**config.mk**
```make
export PLATFORM = asap7
export DESIGN_NAME = text_writer
export DESIGN_NICKNAME = d
export VERILOG_FILES = /design/src/rtl/text_writer.sv
export SDC_FILE = /design/constraint.sdc
export NUM_CORES = 1
export LEC_CHECK = 0
export ABC_AREA = 0
export BUFFER_PORTS_ARGS = -buffer_cell BUFx2_ASAP7_75t_R
export CORE_ASPECT_RATIO = 0.8
export CORE_MARGIN = 1.2
export CORE_UTILIZATION = 59
export CORNER = TC
export DETAILED_ROUTE_END_ITERATION = 6
export GPL_ROUTABILITY_DRIVEN = 0
export HOLD_SLACK_MARGIN = 8.0
export PLACE_DENSITY = 0.83
export SLEW_MARGIN = 0
export SYNTH_ARGS = -nofsm -noshare
export SYNTH_HDL_FRONTEND = slang
export SYNTH_SLANG_ARGS = --single-unit
```
**constraint.sdc**
```tcl
# times in ps, capacitances in fF
create_clock -name px_clk -period 360 [get_ports px_clk]
set_input_delay 72 -clock px_clk [delete_from_list [all_inputs] [get_ports px_clk]]
set_output_delay 72 -clock px_clk [all_outputs]
set_load 1 [all_outputs]
```
**src/rtl/text_writer.sv**
```systemverilog
// ---------------------------------------------------------------------------
// text_writer
//   Sequences writes into the text-mode tile memory (one char code per 8x8
//   cell). It accepts a byte stream, keeps a text cursor, interprets the
//   control bytes CR/LF/BS/FF, and shares the single tile-RAM port with VGA
//   readout by writing only while activevideo is low.
//
// Handshake: a byte transfers on a px_clk rising edge where char_valid and
//   char_ready are both 1. char_ready depends only on the FSM state, never on
//   char_valid. A source that sees char_ready low must hold char_in and
//   char_valid until the transfer happens.
//
// Ports
//   px_clk        in   1       pixel clock, sole clock
//   rstn          in   1       asynchronous active-low reset
//   frame_tick    in   1       one-cycle pulse per frame (TEXT_WRITER_CURSOR_EN only)
//   cursor_blink  out  1       cursor blink phase      (TEXT_WRITER_CURSOR_EN only)
//   activevideo   in   1       1 = tile RAM owned by readout, no writes
//   char_in       in   8       input byte
//   char_valid    in   1       char_in valid
//   char_ready    out  1       block can accept a byte (state == IDLE)
//   wr_en         out  1       tile RAM write strobe, one cycle per cell
//   wr_addr       out  ADDR_W  tile address
//   wr_data       out  8       char code to store
//   cursor_x      out  CX_W    current column, 0..COLS-1
//   cursor_y      out  CY_W    current row, 0..ROWS-1
//   busy          out  1       1 while in WRITE or CLEAR
//
// Optional feature macro: TEXT_WRITER_CURSOR_EN adds the cursor blink logic
//   and its two ports. Without it the block has no blink logic.
// ---------------------------------------------------------------------------
module text_writer #(
    parameter int COLS   = 80,
    parameter int ROWS   = 16,
    parameter int ADDR_W = 11,
    parameter int CX_W   = 7,
    parameter int CY_W   = 4
) (
    input  logic              px_clk,
    input  logic              rstn,
`ifdef TEXT_WRITER_CURSOR_EN
    input  logic              frame_tick,
    output logic              cursor_blink,
`endif
    input  logic              activevideo,
    input  logic [7:0]        char_in,
    input  logic              char_valid,
    output logic              char_ready,
    output logic              wr_en,
    output logic [ADDR_W-1:0] wr_addr,
    output logic [7:0]        wr_data,
    output logic [CX_W-1:0]   cursor_x,
    output logic [CY_W-1:0]   cursor_y,
    output logic              busy
);

    localparam logic [ADDR_W-1:0] COLS_A = ADDR_W'(COLS);
    localparam logic [ADDR_W-1:0] LAST_A = ADDR_W'(COLS * ROWS - 1);
    localparam logic [CX_W-1:0]   X_MAX  = CX_W'(COLS - 1);
    localparam logic [CY_W-1:0]   Y_MAX  = CY_W'(ROWS - 1);

    typedef enum logic [1:0] {
        IDLE  = 2'd0,
        WRITE = 2'd1,
        CLEAR = 2'd2
    } state_t;

    state_t            state;
    logic [ADDR_W-1:0] clr_addr;
    logic [ADDR_W-1:0] row_base;   // always cursor_y * COLS, kept incrementally
    logic [7:0]        char_q;

    assign char_ready = (state == IDLE);
    assign busy       = (state != IDLE);

    always_ff @(posedge px_clk or negedge rstn) begin
        if (!rstn) begin
            state    <= CLEAR;
            clr_addr <= '0;
            row_base <= '0;
            cursor_x <= '0;
            cursor_y <= '0;
            char_q   <= '0;
            wr_en    <= 1'b0;
            wr_addr  <= '0;
            wr_data  <= '0;
        end else begin
            wr_en <= 1'b0;
            case (state)
                IDLE: begin
                    if (char_valid) begin
                        case (char_in)
                            8'h0D: cursor_x <= '0;
                            8'h0A: begin
                                if (cursor_y == Y_MAX) begin
                                    cursor_y <= '0;
                                    row_base <= '0;
                                end else begin
                                    cursor_y <= cursor_y + CY_W'(1);
                                    row_base <= row_base + COLS_A;
                                end
                            end
                            // Backspace only moves the cursor; the cell keeps its char.
                            8'h08: begin
                                if (cursor_x != '0)
                                    cursor_x <= cursor_x - CX_W'(1);
                            end
                            8'h0C: begin
                                clr_addr <= '0;
                                state    <= CLEAR;
                            end
                            default: begin
                                char_q <= char_in;
                                state  <= WRITE;
                            end
                        endcase
                    end
                end

                WRITE: begin
                    // Readout owns the RAM while activevideo is high: hold.
                    if (!activevideo) begin
                        wr_en   <= 1'b1;
                        wr_addr <= row_base + ADDR_W'(cursor_x);
                        wr_data <= char_q;
                        if (cursor_x != X_MAX) begin
                            cursor_x <= cursor_x + CX_W'(1);
                        end else begin
                            cursor_x <= '0;
                            if (cursor_y == Y_MAX) begin
                                cursor_y <= '0;
                                row_base <= '0;
                            end else begin
                                cursor_y <= cursor_y + CY_W'(1);
                                row_base <= row_base + COLS_A;
                            end
                        end
                        state <= IDLE;
                    end
                end

                CLEAR: begin
                    if (!activevideo) begin
                        wr_en   <= 1'b1;
                        wr_addr <= clr_addr;
                        wr_data <= 8'h20;
                        if (clr_addr == LAST_A) begin
                            cursor_x <= '0;
                            cursor_y <= '0;
                            row_base <= '0;
                            state    <= IDLE;
                        end else begin
                            clr_addr <= clr_addr + ADDR_W'(1);
                        end
                    end
                end

                default: state <= IDLE;
            endcase
        end
    end

`ifdef TEXT_WRITER_CURSOR_EN
    // Blink phase flips every 30 frames; typing forces the cursor visible
    // and restarts the period so it does not vanish mid-keystroke.
    logic [4:0] blink_cnt;

    always_ff @(posedge px_clk or negedge rstn) begin
        if (!rstn) begin
            blink_cnt    <= '0;
            cursor_blink <= 1'b1;
        end else if (char_valid && char_ready) begin
            blink_cnt    <= '0;
            cursor_blink <= 1'b1;
        end else if (frame_tick) begin
            if (blink_cnt == 5'd29) begin
                blink_cnt    <= '0;
                cursor_blink <= ~cursor_blink;
            end else begin
                blink_cnt <= blink_cnt + 5'd1;
            end
        end
    end
`endif

endmodule
```
## Word level (Yosys, flattened, before mapping)

Index checks and enable logic that the tools add are counted.

- Bits of input ports: 12
- Output and inout bits: 33
- Bits in registers: 63
- Word-level logic and storage cells: 94

- Add/subtract/negate cells: 6
- Multiplexer cells: 43
- Bitwise operators: 1
- Eq/ne operators: 20
- Reductions and logical operators: 15

Operators with widths:

| kind | count |
|---|---|
| $mux 11 | 13 |
| $pmux 11 s2 | 2 |
| $mux 7 | 6 |
| $pmux 11 s3 | 1 |
| $eq 8x4->1 const B | 4 |
| $mux 4 | 7 |
| $pmux 7 s3 | 1 |
| $mux 8 | 2 |
| $pmux 8 s2 | 1 |
| $ne 2x2->1 const B | 7 |
| $pmux 7 s2 | 1 |
| $reduce_and 7->1 | 2 |
| $pmux 4 s3 | 1 |
| $add 11x1->11 const B | 1 |
| $add 11x7->11 | 1 |
| $add 11x7->11 const B | 1 |
| $eq 11x11->1 const B | 1 |
| $reduce_and 5->1 | 2 |
| $mux 2 | 4 |
| $add 7x1->7 const B | 1 |
| $ne 7x7->1 const B | 1 |
| $reduce_bool 7->1 | 1 |
| $sub 7x1->7 const B | 1 |
| $pmux 2 s3 | 1 |
| other kinds (17) | 22 |

## Logic depth before layout (Yosys ltp)

Gate-level depths: netlist (run 1).

- Word-level depth: 5
- Gate-level depth with buffers: 8
- Gate-level depth less buffers: 6

## Worst setup path after synthesis (run 1)

No wires, ideal clock.

- Path type: input to register
- From: in char_in[5]
- To: reg cursor_x[1]
- Data arrival time: 317.7 ps
- Setup time: 20.5 ps
- Path slack: 21.8 ps
- Buffers on the path: 1
- Required time: 339.5 ps
- Stages: 7
- Cell sequence: OR4x2 > OR5x1 > OR3x1 > BUFx6f > OR4x1 > AOI21x1 > AO221x2

- Cells in the longest elaborated chain, start to end: 4
- Elaborated cells on any way between the ends: 8
- Those cells by class: eq/ne: 4; mux: 3; reduce/logical: 1

RTL lines:

| element | RTL line | RTL |
|---|---|---|
| start: declaration | 46 | `input logic [7:0] char_in,` |
| $eq 8x4->1 | 92 | `case (char_in)` |
| $pmux 7 s2 | 92 |  |
| $mux 7 | 91 | `if (char_valid) begin` |
| $pmux 7 s3 | 89 | `case (state)` |
| end signal: assignment | 106 | `cursor_x <= cursor_x - CX_W'(1);` |
| end signal: assignment | 127 | `cursor_x <= cursor_x + CX_W'(1);` |
| end: declaration | 52 | `output logic [CX_W-1:0] cursor_x,` |

Several ways; a longest one is shown, not always the timed one. The select of a mux whose other input is x is not followed.
A chain may end at the register's enable or synchronous reset.

## Worst setup path after layout (run 1)

- From: reg cursor_x[5]
- To: reg cursor_y[2]

- Cells in the longest elaborated chain, start to end: 3

RTL lines:

| element | RTL line | RTL |
|---|---|---|
| $ne 7x7->1 | 126 | `if (cursor_x != X_MAX) begin` |
| $ne 2x2->1 (no source line) | n/a |  |
| $reduce_and 7->1 (no source line) | n/a |  |
| end signal: assignment | 99 | `cursor_y <= cursor_y + CY_W'(1);` |
| end signal: assignment | 134 | `cursor_y <= cursor_y + CY_W'(1);` |
| end: declaration | 53 | `output logic [CY_W-1:0] cursor_y,` |

Every way passes these cells.

==> metrics.md, run 1 <==
| Metric | Value |
|---|---|
| Drt total wl | `1100 um` |
| Fin area | `62.2 um2` |
| Distinct cells, synth | `38` |
| Area of the multi-input gates | `26.5 um2` |
| Number of synthesis warnings | `1` |
| Fmax | `3060 MHz` |
| Post-Syn Area | `52.7 um2` |
| Post-CTS Hold Fix Bufs | `0` |
| Drt drc | `0` |
| TritonCTS buffer count | `9` |
| Antenna-violating nets left | `0` |
| CP max-delay cell | `DFFASRHQNx1` |
| Critical-path cell list | `INVx1 > OR4x1 > AND2x2 > OR3x1 > OR5x1 > NAND2x1` |
| Die ar. | `141 um2` |
| # nets final | `508` |
| Max Clock Skew | `7.15 ps` |
| Leak | `43.2 nW` |
| Drt first-iter violations | `95` |
| Final Hold Fails | `0` |
| Max Cap Viol | `0` |
| Sequential area share after synthesis | `42.4%` |
| Avg Cell Area, Syn | `0.138 um2` |
| Overflow after GRT | `0` |
| Worst-path fanout max | `9` |
| Main combinational cell family by area after synthesis | `compound AO/OA/AOI/OAI gates` |
| FF+latch count, synth | `59` |
| Clock network fraction of design power | `15.9%` |
| CTS-repair resized insts | `0` |
| Post-synthesis simple-gate area fraction | `20.4%` |
| Fill count | `445` |
| Share of cells above drive strength 1 | `31.5%` |
| TritonCTS clock tree | `built` |
| CTS Root Cell | `BUFx2` |
| XOR/XNOR Fraction of Synth Area | `2.13%` |
| Status | `completed` |
| GRT Util Overall | `9.48%` |
| Final worst-path cycle share | `90.8%` |
| CTS max path bufs | `2` |
| DR WL/cell | `1.96 um` |
| Row cnt | `30` |
| Worst setup SP type | `register` |
| Die H | `10.9 um` |
| Reg clk slew, reported paths | `33 ps` |
| Total core area | `84.9 um2` |
| Max IR drop VDD | `6020 uV` |
| Sw power | `0.347 mW` |
| Final Max Slew Viols | `0` |
| # diodes | `0` |
| Total number of vias | `4,114` |
| Global-route wire length before repair | `1760 um` |
| Final setup vio count | `0` |
| Port bufs | `44` |
| Comb pwr share | `43.4%` |
| Area delta synth->final | `18.0%` |
| H-Tree Level Count | `3` |
| Die width | `13.0 um` |
| Crit path buf inv count | `1` |
| CTS sink cnt | `59` |
| Commonest non-fill, non-tap cells in the layout | `DFFASRHQNx1, TIEHIx1, BUFx2` |
| Kind of critical path | `reg2reg` |
| Post-synthesis compound-gate area fraction | `27.7%` |
| Worst Path Required | `405 ps` |
| Pint | `0.546 mW` |
| Placed cell areas | `60.6 um2` |
| Worst slew margin | `57.0%` |
| Vias in the first global route | `3,579` |
| Final HPWL DP | `826 um` |
| CP Capture Type | `register` |
| M3 Wirelength | `531 um` |
| Synth Flop Type | `DFFASRHQNx1` |
| Setup Buffers After CTS | `0` |
| Worst path arrival time | `372 ps` |
| Sw Share | `38.8%` |
| Sequential power share | `40.8%` |
| Crit-path leading delay family | `simple AND/OR/NAND/NOR gates` |
| Detailed Routing Iterations Pass 1 | `4` |
| WL M2 | `376 um` |
| Unrepaired setup endpoints after global routing | `no` |
| M4 WL | `161 um` |
| DR top layer | `M5` |
| Seq. cell area | `22.4 um2` |
| Number of vias per cell | `7.33` |
| Post-layout util | `73.3%` |
| Async SR Flop Fraction | `100%` |
| Clk Latency, worst-skew pair | `64 ps` |
| Post-Syn Instances | `382` |
| Hold WC Path Type | `in2async` |
| Crit path largest cell delay | `91 ps` |
| Initial core utilization | `62.1%` |
| Adder-Cell Fraction of Synth Area | `0%` |
| # IOs | `45` |
| Power per Cell Area | `14,300 nW/um2` |
| Fin Setup TNS | `0 ps` |
| Tmin final | `327 ps` |
| Worst-Margin Slew | `138 ps` |
| Largest net degree at the start of global routing | `43` |
==> Yosys cell counts (all sizes together) (2+ instances only) <==
master | number | share of area, %
AO221 | 4 | 1.1
AOI21 | 8 | 1.8
NAND2 | 27 | 4.5
OAI22 | 14 | 3.9
OAI21 | 15 | 3.3
BUF | 21 | 3.0
OR3 | 20 | 3.3
OA22 | 2 | 0.55
AO21 | 35 | 5.8
AOI211 | 3 | 1.0
DFFASRHQN | 59 | 42
AO22 | 2 | 0.50
AND2 | 11 | 1.8
OR5 | 4 | 0.88
AND3 | 16 | 2.7
AND4 | 5 | 0.97
XNOR2 | 5 | 1.5
NOR3 | 2 | 0.61
XOR2 | 2 | 0.61
OA211 | 8 | 1.8
AO32 | 2 | 0.47
OA21 | 31 | 6.0
NOR2 | 12 | 2.1
OR2 | 7 | 1.2
OR4 | 11 | 2.2
INV | 50 | 4.2
==> final timing paths <==
| check | start | to | slack [ps] | cells past startpoint |
|---|---|---|---|---|
| worst max register to register | cursor_x[5]$_DFFE_PN0P_ | cursor_y[2]$_DFFE_PN0P_ | 33 | 6 |
| worst min-delay path | rstn | cursor_x[3]$_DFFE_PN0P_ | 13 | 1 |
| max in group asynchronous | rstn | state[1]$_DFFE_PN1P_ | 249 | 2 |
| min in group px_clk | char_in[6] | char_q[6]$_DFFE_PN0P_ | 28 | 2 |
| worst min register to register | char_q[4]$_DFFE_PN0P_ | wr_data[4]$_DFFE_PN0P_ | 55 | 1 |
| worst max-delay path | cursor_x[5]$_DFFE_PN0P_ | cursor_y[2]$_DFFE_PN0P_ | 33 | 6 |
==> power by group through the flow <==
stage / logic, mW / registers (mW) / clock network, mW
global placement: 0.381 / 0.367 / 0
floorplan: 0.291 / 0.356 / 0
CTS: 0.388 / 0.363 / 0.142
finish: 0.387 / 0.364 / 0.142
detailed placement: 0.387 / 0.369 / 0
global route: 0.407 / 0.369 / 0.148
==> through the flow <==
step / hold WS [ps] / setup WS [ps] / total power, mW / instances
after floorplan: 45.3 / 21.8 / 0.647 / 440
after global placement: 56.6 / 9.01 / 0.748 / 545
after detailed placement: 57.1 / 1.74 / 0.756 / 545
after CTS: 12.1 / 34.6 / 0.894 / 561
after global routing: 8.58 / 24.1 / 0.924 / 561
final: 12.7 / 33.0 / 0.893 / 561
==> state kept, by name, indices dropped and copies added (netlist names) <==
register	flops
wr_data	8
wr_en	1
cursor_x	7
row_base	7
clr_addr	11
state	2
char_q	8
wr_addr	11
cursor_y	4
==> layer usage <==
layer  GRT usage, %  up-vias
M1                -     1505
M2             22.7     2260
M3             18.1      315
M4             3.36       34
M5             2.37        0
M6                0        0
M7                0        -
==> cell families after synthesis <==
logic type / Yosys count
simple gates: 116
compound gates: 128
flops: 59
other cells: 1
buf+inv: 71
xor+xnor: 7
==> area by class of cell <==
| type | instances | area share [%] |
|---|---|---|
| Tie cell | 59 | 4.15 |
| Inverter | 50 | 3.59 |
| Sequential cell | 59 | 36.0 |
| Tap cell | 60 | 2.81 |
| Clock buffer | 12 | 1.99 |
| Multi-Input combinational cell | 251 | 42.6 |
| Clock inverter | 4 | 0.586 |
| Timing Repair Buffer | 66 | 8.34 |
(Power assumes the default switching activity.)
==> inputs of run 2 (changes only) <==
--- a/config.mk
+++ b/config.mk
@@ -7,14 +7,17 @@
 export LEC_CHECK = 0
 export ABC_AREA = 0
 export BUFFER_PORTS_ARGS = -buffer_cell BUFx2_ASAP7_75t_R
+export CELL_PAD_IN_SITES_DETAIL_PLACEMENT = 1
+export CELL_PAD_IN_SITES_GLOBAL_PLACEMENT = 1
 export CORE_ASPECT_RATIO = 0.8
 export CORE_MARGIN = 1.2
-export CORE_UTILIZATION = 59
+export CORE_UTILIZATION = 48
 export CORNER = TC
 export DETAILED_ROUTE_END_ITERATION = 6
 export GPL_ROUTABILITY_DRIVEN = 0
 export HOLD_SLACK_MARGIN = 8.0
 export PLACE_DENSITY = 0.83
+export SKIP_CTS_REPAIR_TIMING = 1
 export SLEW_MARGIN = 0
 export SYNTH_ARGS = -nofsm -noshare
 export SYNTH_HDL_FRONTEND = slang
==> run 2 against run 1 <==
  * Power grew 1.3%
  * Count of clock-buffer cells in the layout stayed put
  * Flip-flop and latch count stayed put
  * Core utilization fell by 15 points
  * Sequential power is 1% higher
  * Critical path depth unchanged
  * Fmax is 1.3% lower
  * Non-clock buffer count unchanged
==> metrics.md, run 2 (synthesized netlist as in run 1, its figures left out) <==
| Metric | Value |
|---|---|
| Status | `completed` |
| Number of vias per cell | `7.27` |
| # IOs | `45` |
| Final Max Slew Viols | `0` |
| Max IR drop VDD | `3030 uV` |
| # diodes | `0` |
| Final HPWL DP | `902 um` |
| Worst Path Required | `401 ps` |
| Hold Slack | `29.7 ps` |
| Share of cells above drive strength 1 | `31.4%` |
| Worst path arrival time | `372 ps` |
| Kind of critical path | `reg2reg` |
| Die H | `11.8 um` |
| Power per Cell Area | `14,500 nW/um2` |
| Commonest non-fill, non-tap cells in the layout | `DFFASRHQNx1, TIEHIx1, INVx1` |
| Drt drc | `0` |
| Unrepaired setup endpoints after global routing | `no` |
| CP Capture Type | `register` |
| Final Hold Fails | `0` |
| Initial core utilization | `49.3%` |
| # nets final | `508` |
| DR WL/cell | `2.12 um` |
| Total core area | `107 um2` |
| Port bufs | `44` |
| H-Tree Level Count | `3` |
| CTS max path bufs | `2` |
| Worst-path fanout max | `10` |
| TritonCTS clock tree | `built` |
| Total number of vias | `4,127` |
| Drt total wl | `1200 um` |
| Reg clk slew, reported paths | `21 ps` |
| Tmin final | `331 ps` |
| Area delta synth->final | `18.6%` |
| Worst-Margin Slew | `140 ps` |
| Vias in the first global route | `3,851` |
| CTS Root Cell | `BUFx4` |
| Clk Latency, worst-skew pair | `62 ps` |
| Die width | `14.1 um` |
| Worst slack, placed | `-2.66 ps` |
| Overflow after GRT | `0` |
| Antenna-violating nets left | `0` |
| Leak | `43.5 nW` |
| Drt first-iter violations | `49` |
| GRT Util Overall | `9.09%` |
| Fmax | `3020 MHz` |
| Largest net degree at the start of global routing | `32` |
| Placed cell areas | `60.8 um2` |
| Fill count | `807` |
| Hold WC Path Type | `in2async` |
| Post-placement cell count | `553` |
| Row cnt | `34` |
| TritonCTS buffer count | `9` |
| Final Non-Filler Cells | `568` |
| Biggest regs | `clr_addr (11), wr_addr (11)` |
| Final worst-path cycle share | `92.0%` |
| Worst setup SP type | `register` |
| Global-route wire length before repair | `1930 um` |
| Fin area | `62.6 um2` |
| Final setup margin | `28.8 ps` |
| Detailed Routing Iterations Pass 1 | `4` |
| Worst slew margin | `56.1%` |
| CTS sink cnt | `59` |
| Max Cap Viol | `0` |
| Final setup vio count | `0` |
| Fin Setup TNS | `0 ps` |
| Die ar. | `166 um2` |
| Max Clock Skew | `4.49 ps` |
run 2: power breakdown:
part           total (mW)  switching [mW]  internal (mW)
Clock               0.153          0.0745         0.0787
Sequential          0.368          0.0789          0.289
Combinational       0.383           0.189          0.194
Total               0.905           0.343          0.562
run 2: area by class of cell:
class                      count  area (um2)  share of cell area [%]
timing repair buffer          66        5.19                    8.30
inverter                      50        2.23                    3.57
tap                           68        1.98                    3.17
sequential                    59        22.4                    35.7
clock buffer                  12        1.47                    2.35
tie                           59        2.58                    4.12
clock inverter                 3       0.248                   0.396
multi-input combinational    251        26.5                    42.3
run 2: metal layers:
metal  wire length [um]  vias up  GRT usage (%)
M3                  599      229           18.2
M4                  110       45           2.89
M6                    0        0              0
M2                  453     2349           20.9
M1                    -     1504              -
M7                    0        -              0
M5                   39        0           2.44
run 2: stage by stage:
| stage | total power, mW | utilization [%] |
|---|---|---|
| CTS | 0.907 | 58.4 |
| detailed placement | 0.757 | 56.8 |
| global placement | 0.748 | 56.8 |
| floorplan | 0.647 | - |
| finish | 0.905 | 58.4 |
| global route | 0.939 | 58.4 |
run 2: worst max-delay path, cell delays in order (launching register included):
cell         delay [ps]
DFFASRHQNx1          85
OR4x1                51
OR4x1                39
AND2x2               25
NOR3x1               43
NAND2x1              39
OAI22x1              25
run 2: worst paths after layout:
check                                          end                    start  slack (ps)  depth (start not counted)
min                         wr_data[4]$_DFFE_PN0P_                     rstn          30                          1
min reg2reg                 wr_data[2]$_DFFE_PN0P_    char_q[2]$_DFFE_PN0P_          55                          1
min in group px_clk          char_q[7]$_DFFE_PN0P_               char_in[7]          33                          2
max in group asynchronous  cursor_x[0]$_DFFE_PN0P_                     rstn         242                          2
max reg2reg                row_base[8]$_DFFE_PN0P_  cursor_x[2]$_DFFE_PN0P_          29                          6
max                        row_base[8]$_DFFE_PN0P_  cursor_x[2]$_DFFE_PN0P_          29                          6
==> inputs of run 3 (changes only) <==
--- a/config.mk
+++ b/config.mk
@@ -16,7 +16,7 @@
 export DETAILED_ROUTE_END_ITERATION = 6
 export GPL_ROUTABILITY_DRIVEN = 0
 export HOLD_SLACK_MARGIN = 8.0
-export PLACE_DENSITY = 0.83
+export PLACE_DENSITY = 0.78
 export SKIP_CTS_REPAIR_TIMING = 1
 export SLEW_MARGIN = 0
 export SYNTH_ARGS = -nofsm -noshare
==> run 3 against run 2 <==
  * Combinational power rose by 1%
  * Sequential power barely moved
  * Die area did not move
  * Flip-flop and latch count did not move
  * Clock power barely moved
  * Final cell count rose by 0.53%
  * Setup slack improved by 13 ps
  * Fmax rose by 4.2%
  * Power rose by 0.12%
  * Via count fell by 3.3%
  * Wire length fell by 0.83%
  * Largest power group unchanged
==> metrics.md, run 3 (synthesized netlist as in run 1, its figures left out) <==
| Metric | Value |
|---|---|
| Status | `completed` |
| Biggest regs | `clr_addr (11), wr_addr (11)` |
| Area of the multi-input gates | `26.5 um2` |
| Final HPWL DP | `900 um` |
| Post-placement cell count | `556` |
| M4 GRT Util | `2.53%` |
| Share of cells above drive strength 1 | `31.8%` |
| Grt M3 use | `17.6%` |
| Worst path arrival time | `362 ps` |
| Power per Cell Area | `14,400 nW/um2` |
| Final setup vio count | `0` |
| Worst-Margin Slew | `156 ps` |
| Fmax | `3150 MHz` |
| CP Capture Type | `register` |
| Worst slew margin | `51.3%` |
| Die H | `11.8 um` |
| Die width | `14.1 um` |
| CTS Root Cell | `BUFx4` |
| Tmin final | `318 ps` |
| Post-layout util | `58.7%` |
| Final Max Slew Viols | `0` |
| Worst Path Required | `404 ps` |
| Total core area | `107 um2` |
| Fill count | `797` |
| Unrepaired setup endpoints after global routing | `no` |
| Worst setup SP type | `register` |
| Row cnt | `34` |
| Area delta synth->final | `19.1%` |
| Final worst-path cycle share | `88.3%` |
| Vias in the first global route | `3,734` |
| TritonCTS buffer count | `9` |
| CTS max path bufs | `2` |
| Detailed Routing Iterations Pass 1 | `4` |
| TritonCTS clock tree | `built` |
| Kind of critical path | `reg2reg` |
| Initial core utilization | `49.3%` |
| Clk Latency, worst-skew pair | `62 ps` |
| Final Hold Fails | `0` |
| Port bufs | `44` |
| # diodes | `0` |
| H-Tree Level Count | `3` |
| Max IR drop VDD | `3060 uV` |
| Die ar. | `166 um2` |
| GRT Util Overall | `8.98%` |
| Drt drc | `0` |
| # nets final | `511` |
| Final Non-Filler Cells | `571` |
| Antenna-violating nets left | `0` |
| CTS sink cnt | `59` |
| Number of vias per cell | `6.99` |
| Top Usage Layer GRT | `M2` |
| Total number of vias | `3,990` |
| Leak | `43.9 nW` |
| Largest net degree at the start of global routing | `33` |
| Global-route wire length before repair | `1900 um` |
| Max Clock Skew | `3.91 ps` |
| M2 Use GR | `21.3%` |
| Drt total wl | `1190 um` |
| Overflow after GRT | `0` |
| DR WL/cell | `2.09 um` |
| Hold WC Path Type | `in2async` |
| Commonest non-fill, non-tap cells in the layout | `DFFASRHQNx1, TIEHIx1, INVx1` |
| Drt first-iter violations | `95` |
| Reg clk slew, reported paths | `21 ps` |
| # IOs | `45` |
| Seq. cell area | `22.4 um2` |
| Worst-path fanout max | `6` |
| Max Cap Viol | `0` |
[run 3: cell count changes in the layout (fill, tap and decap cells not counted)]
cell,previous run,this run
BUFx3,21,24
[run 3: final cells by class]
type | instances | share of cell area, %
timing repair buffer | 69 | 8.68
clock buffer | 12 | 2.34
sequential | 59 | 35.6
inverter | 50 | 3.55
multi-input combinational | 251 | 42.2
tap | 68 | 3.16
clock inverter | 3 | 0.395
tie | 59 | 4.11
[run 3: power breakdown]
part           switching (mW)  internal, mW
combinational           0.191         0.196
sequential             0.0772         0.289
clock                  0.0734        0.0787
[run 3: worst max-delay path, cell delays in order, from the launching register on]
cell	delay, ps
DFFASRHQNx1	77
OR4x1	48
OR4x1	39
AND2x2	25
OR3x1	44
OR5x1	53
NAND2x1	12
[run 3: path summary, 6_finish.rpt]
path / slack, ps / startpoint / cells past startpoint / endpoint
worst max-delay path: 42 / cursor_x[3]$_DFFE_PN0P_ / 6 / cursor_y[2]$_DFFE_PN0P_
max in group asynchronous: 238 / rstn / 2 / cursor_x[3]$_DFFE_PN0P_
min in group px_clk: 34 / char_in[7] / 2 / char_q[7]$_DFFE_PN0P_
worst min register to register: 57 / char_q[1]$_DFFE_PN0P_ / 1 / wr_data[1]$_DFFE_PN0P_
worst max register to register: 42 / cursor_x[3]$_DFFE_PN0P_ / 6 / cursor_y[2]$_DFFE_PN0P_
worst min-delay path: 31 / rstn / 1 / wr_en$_DFF_PN0_
[run 3: through the flow]
step           instance area (um2)  setup WS (ps)  power [mW]  hold WS (ps)  setup TNS [ps]
5_1_grt                       62.8           35.3       0.943          28.6               0
3_3_place_gp                  61.1           2.48       0.752          57.2               0
2_1_floorplan                 55.3           21.8       0.647          45.3               0
3_5_place_dp                  61.1         -0.475       0.760          56.9          -0.475
6_report                      62.8           42.3       0.906          30.8               0
4_1_cts                       62.8           42.5       0.910          31.6               0
[run 3: per-layer routing]
metal,wire length [um],up-vias
M7,0,-
M6,0,0
M5,35,2
M4,84,41
M3,588,183
M2,484,2254
M1,-,1510
